File: src/rtl/qdr_init_seq.sv
`timescale 1ns/1ps
// qdr_init_seq: QDR PHY reset/calibration sequencer with a Wishbone status/control block.
// Define QDR_INIT_AUTOSTART_EN to issue an internal start on the first clock after reset.
//   state | meaning
//   IDLE  | waiting for a start
//   RST   | qdr_reset asserted for RST_CYCLES clocks
//   WAIT  | waiting for phy_ready, timeout counter running
//   UP    | memory usable
//   FAIL  | retries exhausted, waiting for start or abort
module qdr_init_seq #(
    parameter int RETRY_MAX      = 3,
    parameter int RST_CYCLES     = 16,
    parameter int TIMEOUT_CYCLES = 65535
) (
    input  logic        wb_clk_i,
    input  logic        wb_rst_i,
    input  logic        wb_cyc_i,
    input  logic        wb_stb_i,
    input  logic        wb_we_i,
    input  logic [1:0]  wb_sel_i,
    input  logic [31:0] wb_adr_i,
    input  logic [15:0] wb_dat_i,
    output logic [15:0] wb_dat_o,
    output logic        wb_ack_o,
    input  logic        phy_ready,
    input  logic        cal_fail,
    output logic        qdr_reset,
    output logic        qdr_up,
    output logic        init_err
);

    localparam logic [2:0] S_IDLE = 3'd0;
    localparam logic [2:0] S_RST  = 3'd1;
    localparam logic [2:0] S_WAIT = 3'd2;
    localparam logic [2:0] S_UP   = 3'd3;
    localparam logic [2:0] S_FAIL = 3'd4;

    localparam logic [7:0]  RST_LOAD  = 8'(RST_CYCLES - 1);
    localparam logic [15:0] TMO_LAST  = 16'(TIMEOUT_CYCLES - 1);
    localparam logic [3:0]  RETRY_LIM = 4'(RETRY_MAX);

    logic [2:0]  state;
    logic [7:0]  rst_cnt;
    logic [15:0] tmo_cnt;
    logic [3:0]  retry_cnt;
    logic [7:0]  drop_cnt;
    logic        start_p;
    logic        abort_p;
    logic        start_evt;
    logic        bus_req;
    logic        ctrl_wr;
    logic [2:0]  reg_sel;
    logic [15:0] rd_data;
    logic        unused_bits;

    assign unused_bits = ^{wb_adr_i[31:4], wb_adr_i[0], wb_sel_i[1], wb_dat_i[15:2]};

`ifdef QDR_INIT_AUTOSTART_EN
    logic auto_pend;

    always_ff @(posedge wb_clk_i) begin
        auto_pend <= wb_rst_i;
    end

    assign start_evt = start_p | auto_pend;
`else
    assign start_evt = start_p;
`endif

    assign bus_req = wb_cyc_i & wb_stb_i & ~wb_ack_o;
    assign reg_sel = wb_adr_i[3:1];
    assign ctrl_wr = bus_req & wb_we_i & wb_sel_i[0] & (reg_sel == 3'd1);

    always_comb begin
        rd_data = '0;
        case (reg_sel)
            3'd0:    rd_data = {6'd0, init_err, qdr_up, 2'd0, cal_fail, phy_ready, 1'b0, state};
            3'd2:    rd_data = {drop_cnt, 4'd0, retry_cnt};
            3'd3:    rd_data = tmo_cnt;
            default: rd_data = '0;
        endcase
    end

    // Control bits are captured at the acking edge and act as one-clock pulses after it.
    always_ff @(posedge wb_clk_i) begin
        if (wb_rst_i) begin
            wb_ack_o <= 1'b0;
            wb_dat_o <= '0;
            start_p  <= 1'b0;
            abort_p  <= 1'b0;
        end else begin
            wb_ack_o <= bus_req;
            wb_dat_o <= (bus_req & ~wb_we_i) ? rd_data : 16'd0;
            start_p  <= ctrl_wr & wb_dat_i[0];
            abort_p  <= ctrl_wr & wb_dat_i[1];
        end
    end

    always_ff @(posedge wb_clk_i) begin
        if (wb_rst_i) begin
            state     <= S_IDLE;
            rst_cnt   <= '0;
            tmo_cnt   <= '0;
            retry_cnt <= '0;
            drop_cnt  <= '0;
        end else if (abort_p) begin
            state <= S_IDLE;
        end else begin
            case (state)
                S_IDLE, S_FAIL: begin
                    if (start_evt) begin
                        retry_cnt <= '0;
                        rst_cnt   <= RST_LOAD;
                        state     <= S_RST;
                    end
                end
                S_RST: begin
                    if (rst_cnt == 8'd0) begin
                        tmo_cnt <= '0;
                        state   <= S_WAIT;
                    end else begin
                        rst_cnt <= rst_cnt - 8'd1;
                    end
                end
                S_WAIT: begin
                    tmo_cnt <= tmo_cnt + 16'd1;
                    // cal_fail beats phy_ready; phy_ready beats a coincident timeout
                    if (cal_fail || (!phy_ready && tmo_cnt == TMO_LAST)) begin
                        if (retry_cnt < RETRY_LIM) begin
                            retry_cnt <= retry_cnt + 4'd1;
                            rst_cnt   <= RST_LOAD;
                            state     <= S_RST;
                        end else begin
                            state <= S_FAIL;
                        end
                    end else if (phy_ready) begin
                        state <= S_UP;
                    end
                end
                S_UP: begin
                    if (!phy_ready) begin
                        if (drop_cnt != 8'hFF) drop_cnt <= drop_cnt + 8'd1;
                        retry_cnt <= '0;
                        rst_cnt   <= RST_LOAD;
                        state     <= S_RST;
                    end
                end
                default: state <= S_IDLE;
            endcase
        end
    end

    assign qdr_reset = (state == S_RST);
    assign qdr_up    = (state == S_UP);
    assign init_err  = (state == S_FAIL);

endmodule

File: config.mk
export PLATFORM = asap7
export DESIGN_NAME = qdr_init_seq
export DESIGN_NICKNAME = d
export VERILOG_FILES = /design/src/rtl/qdr_init_seq.sv
export SDC_FILE = /design/constraint.sdc
export NUM_CORES = 1
export LEC_CHECK = 0
export ABC_AREA = 1
export BUFFER_PORTS_ARGS = -buffer_cell BUFx2_ASAP7_75t_R
export CORE_MARGIN = 1
export CORE_UTILIZATION = 38
export CORNER = TC
export DETAILED_ROUTE_END_ITERATION = 6
export PLACE_DENSITY_LB_ADDON = 0.2
export SKIP_LAST_GASP = 1
export SYNTH_ARGS = -nofsm -noshare
export SYNTH_HDL_FRONTEND = slang
export SYNTH_SLANG_ARGS = --single-unit
File: constraint.sdc
# times in ps, capacitances in fF
create_clock -name wb_clk_i -period 470 [get_ports wb_clk_i]
set_input_delay 94 -clock wb_clk_i [delete_from_list [all_inputs] [get_ports wb_clk_i]]
set_output_delay 94 -clock wb_clk_i [all_outputs]
set_load 5 [all_outputs]
# Word level (Yosys, flattened, before mapping)
# Index checks and enable logic that the tools add are counted.
# word_totals
reg_bits	58
mem_bits_ro	0
input_bits	57
mem_count	0
latch_bits	0
wordCells	81
out_inout_bits	20
ram_bits	0
# classes
n_eq_ne	16
n_lt_le_gt_ge	1
n_div	0
bitwise_logic	13
multipliers	0
shift	0
muxes	21
add_sub_neg	4
n_reduce_logical	17
# op_table
cell	n
$pmux W16 S3	1
$mux W8	5
$pmux W16 S2	1
$pmux W8 S4	1
$mux W3	6
$add A16 B1 Y16 const B	1
$eq A16 B16 Y1 const B	1
$mux W16	1
$mux W4	4
$eq A3 B2 Y1 const B	4
$pmux W3 S4	1
$pmux W4 S3	1
$ne A2 B2 Y1 const B	5
$add A8 B1 Y8 const B	1
$and A1 B1 Y1	8
$logic_not A8 Y1	1
$ne A8 B8 Y1 const B	1
$reduce_and A4 Y1	2
$sub A8 B1 Y8 const B	1
$reduce_and A7 Y1	1
$eq A3 B1 Y1 const B	2
$logic_not A3 Y1	2
$reduce_and A6 Y1	1
$reduce_or A2 Y1	3
13 further kinds	17

# Logic depth before layout (Yosys ltp)
# Gate-level depths: netlist (run 1).
# logic_depth
word_depth	6
depth_mapped	9
ltp_nobuf	9

# Least setup slack after synthesis (run 1)
# OpenSTA, ideal clock, no wires.
# synth_timing
path_type	register to register
start	reg state[0]
end	reg tmo_cnt[5]
stages_incl_launch_ff	9
arrival_ps	283.8
path_buffers	2
setup_time_ps	20.7
required_ps	449.3
setup_slack_ps	165.4
period_less_slack_ps	304.6
cell_sequence	DFFHQNx1 INVx1 OR3x1 BUFx2 AO21x1 AOI21x1 BUFx6f AOI21x1 AOI21x1
# synth_via
elab_chain_cells	3
word_cells_on_any_way	6
cone_classes	3 x eq/ne; 1 x mux; 2 x reduce/logical
# synth_rtl
element	line_no	source
start: declaration	42	logic [2:0] state;
start signal: assignment	101	state <= S_IDLE;
start signal: assignment	107	state <= S_IDLE;
start signal: assignment	114	state <= S_RST;
$eq A3 B1 Y1 / $eq A3 B2 Y1 (equally long branches)	109	case (state)
$ne A2 B1 Y1 (no line) / $reduce_bool A2 Y1 (equally long branches)	n/a	
$reduce_and A3 Y1 (no line)	n/a	
end signal: assignment	126	tmo_cnt <= tmo_cnt + 16'd1;
end: declaration	44	logic [15:0] tmo_cnt;
# Parallel ways exist; a longest one is shown, timed or not.
# A chain may end at the register's enable or synchronous reset.

# Worst setup path in the final report (run 1)
# layout_timing
start	reg state[1]
end	out qdr_reset
# layout_via
elab_chain_cells	1
# layout_rtl
element	line_no	source
$eq A3 B1 Y1	153	assign qdr_reset = (state == S_RST);
end: declaration	27	output logic qdr_reset,
# No other way between the ends.

==> impl_metrics.env, run 1 <==
export IMPL_run_status="finished clean"
export IMPL_cap_violations=0
export IMPL_fmax_ghz=2.38
export IMPL_ios=77
export IMPL_cp_top_family="buffers and inverters"
export IMPL_leakage_dissipation_nw=48.3
export IMPL_setup_tns_ps=0
export IMPL_vias=3352
export IMPL_timing_setup_critical_path_class="reg2out"
export IMPL_ir_drop_uv=3420
export IMPL_core_region_area_sq_um=129
export IMPL_timing_critical_path_from_type="register"
export IMPL_syn_area_per_cell_sq_um=0.122
export IMPL_hold_buffers=0
export IMPL_clock_tree_from_tritoncts="built"
export IMPL_cp_max_fo=11
export IMPL_cts_reportedPaths_clkPinSlew_ps=20
export IMPL_portBuffers=32
export IMPL_row_count=42
export IMPL_cts_htree_levels=3
export IMPL_setup_repair_after_global_routing_missed_its_margin="false"
export IMPL_effective_utilization_at_floorplan_pct=38.7
export IMPL_postcts_resize_cnt=0
export IMPL_drtAntennaViolNets=0
export IMPL_final_setup_viol_count=0
export IMPL_power_per_cell_area_nw_per_um2=9400
export IMPL_ys_warnings_count=1
export IMPL_grt_first_pass_wirelength_um=1510
export IMPL_whs_path_depth=2
export IMPL_drt_total_wl_um=929
export IMPL_ys_seq_area_share_pct=33.9
export IMPL_layout_cells_most_common_list="INVx1 (77), DFFHQNx1 (58), AOI21x1 (46), NAND2x1 (40), BUFx2 (32)"
export IMPL_timing_reg2reg_setup_slack_ps=112
export IMPL_layout_min_cycle_time_ps=420
export IMPL_synthesized_net_count=465
export IMPL_routability_congestion_estimate=0.538
export IMPL_vias_per_cell=6.34
export IMPL_slowest_delay_ps=87
export IMPL_crit_chain="INVx3 > OR3x1 > INVx2 > BUFx2"
export IMPL_clock_root_buffer="BUFx4"
export IMPL_drtIter0Drc=77
export IMPL_post_synth_num_cell_types=29
export IMPL_hpwlAfterDp_um=692
export IMPL_remaining_global_route_overflow=0
export IMPL_critPathBufInv=3
export IMPL_worst_skew_pair_late_latency_ps=63
export IMPL_finalClockSkew_ps=4.01
export IMPL_critical_path_reg2reg_endpoint="tmo_cnt[5]"
export IMPL_final_net_count=497
export IMPL_grt_start_max_net_pins=29
export IMPL_post_synth_instance_area_sq_um=50.0
export IMPL_cts_max_path_bufs=2
export IMPL_die_area_sq_um=181
export IMPL_grt_pass1_vias=3236
export IMPL_drive_gt1_share_pct=20.7
export IMPL_min_delay_start="wb_dat_i[0]"
export IMPL_area_growth_pct=13.5
export IMPL_syn_instance_count=408
export IMPL_worst_r2r_cell_count=8
export IMPL_worst_slew_pin_slew_ps=141
export IMPL_rr_startpoint="state[1]"
export IMPL_cts_buffers_inserted=9
export IMPL_die_height_um=13.5
export IMPL_grt_use_total_pct=6.72
export IMPL_worst_ep_required_time_ps=376
export IMPL_cp_endpoint_kind="primary output"
export IMPL_slowest_stage="DFFHQNx1"
export IMPL_cts_sinks=58
export IMPL_cts_repair_timing_setup_buffer_count=0
export IMPL_die_width_um=13.5
export IMPL_antennaDiodeCount=0
export IMPL_min_period_over_period_pct=89.4
export IMPL_relSlewSlack_pct=56.0
export IMPL_yosys_register_bits=58
export IMPL_wire_per_inst_um=1.76
export IMPL_totalPowerFinal_w=0.000533
export IMPL_arrival_ps=326
export IMPL_final_max_slew_violation_count=0
export IMPL_dr_pass1_iters=3
export IMPL_fin_util_pct=43.9
export IMPL_timing_hold_worst_endpoint="start_evt"
export IMPL_worst_hold_path_type="in2reg"
export IMPL_number_of_remaining_drc_errors=0
export IMPL_final_common_cell="INVx1"
export IMPL_final_hold_viol_count=0
-- cell usage after synthesis --
library cell   n  area share (%)
INVx2          2            0.23
AND4x1         2            0.41
OA211x2        3            0.70
AND2x2        17             3.0
AO21x1        13             2.3
BUFx6f         3            0.88
OR2x2          1            0.18
OR3x1          7             1.2
AO32x1        14             3.3
NAND2x2        2            0.58
AOI211x1       3             1.1
AND3x1        18             3.2
BUFx2          9             1.3
BUFx3          2            0.35
INVx3          1            0.15
OAI21x1       19             4.4
XOR2x2         9             2.9
NAND3x2        1            0.58
NAND2x1       40             7.0
DFFHQNx1      58              34
NAND3x1       22             7.1
INVx4          1            0.18
NOR2x2         1            0.29
NOR3x1         5             1.6
NOR2x1        27             4.7
AOI21x1       46              11
INVx1         77             6.7
AO22x1         2            0.53
OA21x2         3            0.61
-- cells by family after synthesis --
family                 count (synthesis)  share of synthesized area (%)
buffers and inverters                 95                           9.84
AO/OA/AOI/OAI                        103                           23.6
flip-flops                            58                           33.9
AND/OR/NAND/NOR                      143                           29.8
XOR/XNOR                               9                           2.89
-- per-stage QoR --
| step | instance area (sq um) | hold WS (ps) | cells | worst slack (ps) |
|---|---|---|---|---|
| floorplan | 50.0 | 55.5 | 408 | 165 |
| detailed placement | 53.8 | 58.7 | 513 | 109 |
| global route | 56.7 | 44.8 | 529 | 35.3 |
| global placement | 53.8 | 57.5 | 513 | 109 |
| finish | 56.7 | 49.6 | 529 | 49.9 |
| CTS | 56.7 | 47.4 | 529 | 47.6 |
-- worst max-delay path by stage --
stage	startpoint	end	slack, ps	cells past startpoint
2_1_floorplan	state[0]	tmo_cnt[5]	165	8
3_3_place_gp	state[1]	tmo_cnt[15]	109	8
3_5_place_dp	state[1]	tmo_cnt[2]	109	8
4_1_cts	state[1]	qdr_reset	48	4
5_1_grt	state[1]	qdr_reset	35	4
6_report	state[1]	qdr_reset	50	4
-- power by group --
| group | internal [W] | switching, W |
|---|---|---|
| combinational | 0.0000480 | 0.000131 |
| sequential | 0.000159 | 0.00000984 |
| clock | 0.000124 | 0.0000609 |
-- state kept, by name, indices dropped and copies added (netlist names) --
| name | cells |
|---|---|
| drop_cnt | 8 |
| abort_p | 1 |
| start_evt | 1 |
| wb_dat_o | 16 |
| retry_cnt | 4 |
| tmo_cnt | 16 |
| state | 3 |
| wb_ack_o | 1 |
| rst_cnt | 8 |
-- layout make-up --
cell class                      instances  area, sq um
Clock buffer                           14         2.78
Clock inverter                          2        0.146
Multi-Input combinational cell        255         28.1
Tap cell                               84         2.45
Timing Repair Buffer                   35         2.65
Fill cell                             653         72.5
Inverter                               81         3.65
Sequential cell                        58         16.9
-- metal layers --
metal | wire length [um] | global-route usage, %
M2 | 422 | 15.9
M3 | 421 | 12.2
M4 | 67 | 3.05
M5 | 19 | 1.71
M6 | 0 | 0
M7 | 0 | 0
No activity file was read; power rests on OpenSTA's default activity.
==> run 2, diff against run 1 <==
--- a/config.mk
+++ b/config.mk
@@ -6,12 +6,13 @@
 export NUM_CORES = 1
 export LEC_CHECK = 0
 export ABC_AREA = 1
-export BUFFER_PORTS_ARGS = -buffer_cell BUFx2_ASAP7_75t_R
 export CORE_MARGIN = 1
 export CORE_UTILIZATION = 38
 export CORNER = TC
 export DETAILED_ROUTE_END_ITERATION = 6
+export DONT_BUFFER_PORTS = 1
 export PLACE_DENSITY_LB_ADDON = 0.2
+export SETUP_SLACK_MARGIN = 20.0
 export SKIP_LAST_GASP = 1
 export SYNTH_ARGS = -nofsm -noshare
 export SYNTH_HDL_FRONTEND = slang
==> constraint.sdc (replaced) <==
# times in ps, capacitances in fF
create_clock -name wb_clk_i -period 470 [get_ports wb_clk_i]
set_input_delay 94 -clock wb_clk_i [delete_from_list [all_inputs] [get_ports wb_clk_i]]
set_output_delay 94 -clock wb_clk_i [all_outputs]
set_load 2 [all_outputs]
==> run 2 against run 1 <==
Compared with the run above:
- power shrank 12%
- sequential share of layout area up 1.9 points
- wire length rose by 1.5%
- largest cell class unchanged
==> impl_metrics.env, run 2 (synthesis results as in run 1) <==
export IMPL_run_status="finished clean"
export IMPL_final_net_count=465
export IMPL_final_hold_viol_count=0
export IMPL_grt_first_pass_wirelength_um=1500
export IMPL_slowest_delay_ps=76
export IMPL_number_of_remaining_drc_errors=0
export IMPL_setup_repair_after_global_routing_missed_its_margin="false"
export IMPL_seq_power_share_pct=36.1
export IMPL_cts_max_path_bufs=2
export IMPL_min_period_over_period_pct=77.3
export IMPL_die_height_um=13.5
export IMPL_routed_wl_m3_um=406
export IMPL_cts_htree_levels=3
export IMPL_die_area_sq_um=181
export IMPL_power_switching_w=0.000194
export IMPL_timing_setup_critical_path_class="reg2reg"
export IMPL_power_frac_comb_pct=36.6
export IMPL_portBuffers=0
export IMPL_hold_buffers=0
export IMPL_finalClockSkew_ps=4.72
export IMPL_layout_cells_most_common_list="INVx1 (77), DFFHQNx1 (58), AOI21x1 (46), NAND2x1 (40), NOR2x1 (27)"
export IMPL_drive_gt1_share_pct=14.3
export IMPL_arrival_ps=412
export IMPL_final_common_cell="INVx1"
export IMPL_wire_per_inst_um=1.90
export IMPL_detailroute_wirelength_m4_um=81
export IMPL_worst_skew_pair_late_latency_ps=63
export IMPL_power_per_cell_area_nw_per_um2=8800
export IMPL_drt_total_wl_um=943
export IMPL_core_region_area_sq_um=129
export IMPL_row_count=42
export IMPL_min_delay_start="wb_rst_i"
export IMPL_grt_start_max_net_pins=30
export IMPL_stdcell_count=496
export IMPL_area_growth_pct=6.68
export IMPL_cp_common_cell="AOI21x1"
export IMPL_vias=3287
export IMPL_clock_group_share_of_total_power_pct=27.3
export IMPL_effective_utilization_at_floorplan_pct=38.7
export IMPL_cts_buffers_inserted=9
export IMPL_drtAntennaViolNets=0
export IMPL_cts_repair_timing_setup_buffer_count=0
export IMPL_vias_per_cell=6.63
export IMPL_crit_chain="INVx1 > OR3x1 > AO21x1 > AOI21x1 > BUFx3 > AOI21x1 > AOI21x1"
export IMPL_rr_startpoint="state[0]"
export IMPL_critical_path_reg2reg_endpoint="tmo_cnt[11]"
export IMPL_timing_critical_path_from_type="register"
export IMPL_final_setup_viol_count=0
export IMPL_grt_use_total_pct=6.79
export IMPL_slowest_stage="DFFHQNx1"
export IMPL_worst_ep_required_time_ps=519
export IMPL_hpwlAfterDp_um=687
export IMPL_timing_reg2reg_setup_slack_ps=107
export IMPL_ios=77
export IMPL_postcts_resize_cnt=0
export IMPL_drtIter0Drc=58
export IMPL_antennaDiodeCount=0
export IMPL_worst_r2r_cell_count=7
export IMPL_final_max_slew_violation_count=0
export IMPL_worst_hold_path_type="in2reg"
export IMPL_wirelength_m2_um=426
export IMPL_cp_max_fo=9
export IMPL_clock_tree_from_tritoncts="built"
export IMPL_placedCellCount=481
export IMPL_setup_tns_ps=0
export IMPL_power_switching_fraction_pct=41.3
export IMPL_cts_sinks=58
export IMPL_fmax_ghz=2.75
export IMPL_leakage_dissipation_nw=43.0
export IMPL_timing_hold_worst_endpoint="retry_cnt[1]"
export IMPL_clock_root_buffer="BUFx4"
export IMPL_cts_reportedPaths_clkPinSlew_ps=20
export IMPL_reg_largest_list="tmo_cnt x16, wb_dat_o x16"
export IMPL_cap_violations=0
export IMPL_filler_cell_count=666
export IMPL_remaining_global_route_overflow=0
export IMPL_cp_endpoint_kind="register"
export IMPL_grt_pass1_vias=3067
export IMPL_worst_slew_pin_slew_ps=144
export IMPL_power_internal_w=0.000275
export IMPL_dr_pass1_iters=4
export IMPL_layout_min_cycle_time_ps=363
export IMPL_ir_drop_uv=2050
export IMPL_relSlewSlack_pct=54.9
export IMPL_whs_path_depth=1
export IMPL_routability_congestion_estimate=0.549
export IMPL_die_width_um=13.5
==> run 2: cell count changes in the layout (fill, tap and decap cells not counted) <==
cell	previous run	this run
BUFx2	32	0
BUFx24	4	1
BUFx10	0	1
BUFx3	2	3
BUFx6f	1	0
INVx3	3	4
==> run 2: per-layer routing <==
layer  part of all wire [%]  global-route usage (%)  vias to the layer above
M5                      2.9                    2.49                        0
M3                       43                    11.4                      136
M2                       45                    17.0                     1802
M7                        0                       0                        -
M6                        0                       0                        0
M1                        -                       -                     1326
M4                      8.6                    2.65                       23
==> run 2: critical path, delay by kind of cell (launching register included) <==
family / cells / cell delay, ps
AOI/OAI and AO/OA: 4 / 122
buffers and inverters: 2 / 84
DFF: 1 / 76
and+or+nand+nor: 1 / 63
==> run 2: worst max-delay path by stage <==
stage	startpoint	endpoint	depth (start not counted)
2_1_floorplan	state[0]	tmo_cnt[5]	8
3_3_place_gp	state[1]	tmo_cnt[11]	8
3_5_place_dp	state[1]	tmo_cnt[2]	8
4_1_cts	state[1]	tmo_cnt[11]	8
5_1_grt	state[0]	tmo_cnt[11]	7
6_report	state[0]	tmo_cnt[11]	7
==> run 2: power by group through the flow <==
stage | Clock [W] | Sequential, W | Combinational, W
global route | 0.000135 | 0.000170 | 0.000181
detailed placement | 0 | 0.000175 | 0.000172
finish | 0.000128 | 0.000169 | 0.000171
floorplan | 0 | 0.000173 | 0.000165
CTS | 0.000130 | 0.000169 | 0.000173
global placement | 0 | 0.000175 | 0.000172
==> run 2: layout make-up <==
| class | count | area [sq um] | share of cell area (%) |
|---|---|---|---|
| sequential | 58 | 16.9 | 31.7 |
| multi-input combinational | 255 | 28.1 | 52.8 |
| timing repair buffer | 3 | 0.262 | 0.492 |
| clock inverter | 3 | 0.219 | 0.410 |
| clock buffer | 12 | 1.68 | 3.15 |
| tap | 84 | 2.45 | 4.60 |
| inverter | 81 | 3.65 | 6.84 |
==> run 2: through the flow <==
stage          hold WS [ps]  utilization (%)  area [sq um]  setup WS (ps)  total power, W
4_1_cts                22.9             41.2          53.3            107        0.000472
6_report               25.0             41.2          53.3            107        0.000469
2_1_floorplan          55.5                -          50.0            165        0.000338
3_3_place_gp           57.6             39.8          51.4            106        0.000347
3_5_place_dp           58.4             39.8          51.4            105        0.000348
5_1_grt                22.0             41.2          53.3           97.1        0.000485
==> run 3, diff against run 2 <==
==> constraint.sdc (replaced) <==
# times in ps, capacitances in fF
create_clock -name wb_clk_i -period 328 [get_ports wb_clk_i]
set_input_delay 65.6 -clock wb_clk_i [delete_from_list [all_inputs] [get_ports wb_clk_i]]
set_output_delay 65.6 -clock wb_clk_i [all_outputs]
set_load 2 [all_outputs]
==> run 3 against run 2 <==
Compared with the run above:
- sequential power increased by 42%
- cell area increased by 4.6%
- first-iteration DRC count increased by 29%
- critical path depth unchanged
- setup slack got worse by 82 ps
- die area unchanged
- sequential share of layout area decreased by 1.4 points
- core utilization increased by 1.9 points
- combinational power increased by 78%
- sequential cell count unchanged
- count of clock-buffer cells in the layout unchanged
- fmax increased by 20%
- highest routed layer unchanged
==> impl_metrics.env, run 3 (synthesis results as in run 1) <==
export IMPL_filler_cell_count=663
export IMPL_reg_largest_list="tmo_cnt x16, wb_dat_o x16"
export IMPL_min_delay_start="wb_rst_i"
export IMPL_detailed_place_area_sq_um=52.3
export IMPL_remaining_global_route_overflow=0
export IMPL_die_width_um=13.5
export IMPL_hpwlAfterDp_um=687
export IMPL_critPathBufInv=2
export IMPL_timing_hold_worst_endpoint="drop_cnt[1]"
export IMPL_crit_chain="INVx2 > OR3x1 > AO21x1 > AOI21x1 > BUFx3 > NAND3x1 > AOI21x1"
export IMPL_critical_path_reg2reg_endpoint="tmo_cnt[9]"
export IMPL_routability_congestion_estimate=0.560
export IMPL_cts_sinks=58
export IMPL_ios=77
export IMPL_cts_max_path_bufs=2
export IMPL_cap_violations=0
export IMPL_clock_tree_from_tritoncts="built"
export IMPL_die_height_um=13.5
export IMPL_drt_total_wl_um=950
export IMPL_final_hold_viol_count=0
export IMPL_timing_setup_critical_path_class="reg2reg"
export IMPL_cp_endpoint_kind="register"
export IMPL_final_net_count=491
export IMPL_clock_root_buffer="BUFx4"
export IMPL_cp_max_fo=7
export IMPL_finalClockSkew_ps=5.12
export IMPL_worst_r2r_cell_count=7
export IMPL_final_common_cell="INVx1"
export IMPL_die_area_sq_um=181
export IMPL_worst_slew_pin_slew_ps=159
export IMPL_setup_tns_ps=0
export IMPL_cts_reportedPaths_clkPinSlew_ps=24
export IMPL_setup_repair_after_global_routing_missed_its_margin="true"
export IMPL_worst_hold_path_type="in2reg"
export IMPL_vias_per_cell=6.37
export IMPL_grt_first_pass_wirelength_um=1490
export IMPL_drive_gt1_share_pct=19.8
export IMPL_rr_startpoint="state[2]"
export IMPL_wire_per_inst_um=1.82
export IMPL_core_region_area_sq_um=129
export IMPL_finish_instance_area_sq_um=55.8
export IMPL_min_period_over_period_pct=92.6
export IMPL_cp_common_cell="AOI21x1"
export IMPL_area_growth_pct=11.6
export IMPL_final_setup_viol_count=0
export IMPL_worst_ep_required_time_ps=375
export IMPL_grt_use_total_pct=6.76
export IMPL_relSlewSlack_pct=50.2
export IMPL_cts_htree_levels=3
export IMPL_layout_min_cycle_time_ps=304
export IMPL_vias=3330
export IMPL_effective_utilization_at_floorplan_pct=38.7
export IMPL_number_of_remaining_drc_errors=0
export IMPL_slowest_delay_ps=69
export IMPL_grt_start_max_net_pins=23
export IMPL_grt_pass1_vias=3029
export IMPL_final_max_slew_violation_count=0
export IMPL_timing_critical_path_from_type="register"
export IMPL_drtAntennaViolNets=0
export IMPL_leakage_dissipation_nw=47.2
export IMPL_antennaDiodeCount=0
export IMPL_arrival_ps=351
export IMPL_cp_top_family="compound AO/OA/AOI/OAI gates"
export IMPL_slowest_stage="DFFHQNx1"
export IMPL_ir_drop_uv=3500
export IMPL_row_count=42
export IMPL_fmax_ghz=3.29
export IMPL_whs_path_depth=2
export IMPL_run_status="finished clean"
export IMPL_drtIter0Drc=75
export IMPL_portBuffers=0
export IMPL_power_per_cell_area_nw_per_um2=13200
export IMPL_cts_buffers_inserted=9
export IMPL_worst_skew_pair_late_latency_ps=64
export IMPL_layout_cells_most_common_list="INVx1 (77), DFFHQNx1 (57), AOI21x1 (46), NAND2x1 (40), NOR2x1 (27)"
export IMPL_dr_pass1_iters=3
export IMPL_timing_reg2reg_setup_slack_ps=24
-- run 3: changes by cell type in the layout (fill, tap and decap cells not counted) --
cell,change
BUFx3,+20
BUFx2,+3
INVx5,+2
INVx2,+1
BUFx6f,+2
DFFHQNx1,-1
INVx3,-1
DFFHQNx2,+1
-- run 3: layer usage --
metal  wire length, um  track usage, %
M4                  71            2.47
M7                   0               0
M3                 405            11.4
M6                   0               0
M5                  32            2.95
M2                 441            16.6
-- run 3: cell type report --
class | count | area [sq um] | share of cell area [%]
Clock buffer | 12 | 1.68 | 3.01
Sequential cell | 58 | 16.9 | 30.4
Clock inverter | 4 | 0.350 | 0.628
Inverter | 81 | 3.65 | 6.54
Timing Repair Buffer | 28 | 2.52 | 4.52
Tap cell | 84 | 2.45 | 4.39
Multi-Input combinational cell | 255 | 28.1 | 50.4
Timing Repair inverter | 1 | 0.0583 | 0.105
-- run 3: timing repair --
action | CTS | global route
resized for setup | 0 | 2
hold endpoints to repair | 22 | 2
setup endpoints to repair | 0 | 21
hold buffers | 1 | 2
setup buffers | 0 | 12
-- run 3: report_power, final --
group / switching (W) / internal, W
Combinational: 0.000197 / 0.000107
Clock: 0.0000875 / 0.000104
Sequential: 0.0000119 / 0.000228
-- run 3: worst max path at each step --
stage / from / to / depth (start not counted)
final: state[2] / tmo_cnt[9] / 7
after global placement: state[1] / retry_cnt[0] / 7
after floorplan: state[0] / tmo_cnt[5] / 8
after detailed placement: rst_cnt[0] / tmo_cnt[6] / 9
after global routing: rst_cnt[0] / tmo_cnt[6] / 9
after CTS: state[1] / qdr_reset / 3
-- run 3: metrics by stage --
stage | worst slack (ps) | utilization (%) | std cells | hold slack [ps] | power (W)
after floorplan | 23.4 | - | 408 | 55.5 | 0.000484
after global placement | 24.6 | 40.5 | 490 | 57.7 | 0.000510
after detailed placement | 24.6 | 40.5 | 490 | 58.1 | 0.000511
after CTS | 22.2 | 42.1 | 507 | 2.43 | 0.000699
after global routing | 12.6 | 43.2 | 523 | 0.514 | 0.000764
final | 24.3 | 43.2 | 523 | 5.53 | 0.000736
-- run 3: worst register-to-register path, stage by stage, from the launching register on --
cell and delay (ps):
DFFHQNx1 69, INVx2 27, OR3x1 49, AO21x1 30, AOI21x1 44, BUFx3 44, NAND3x1 14, AOI21x1 13
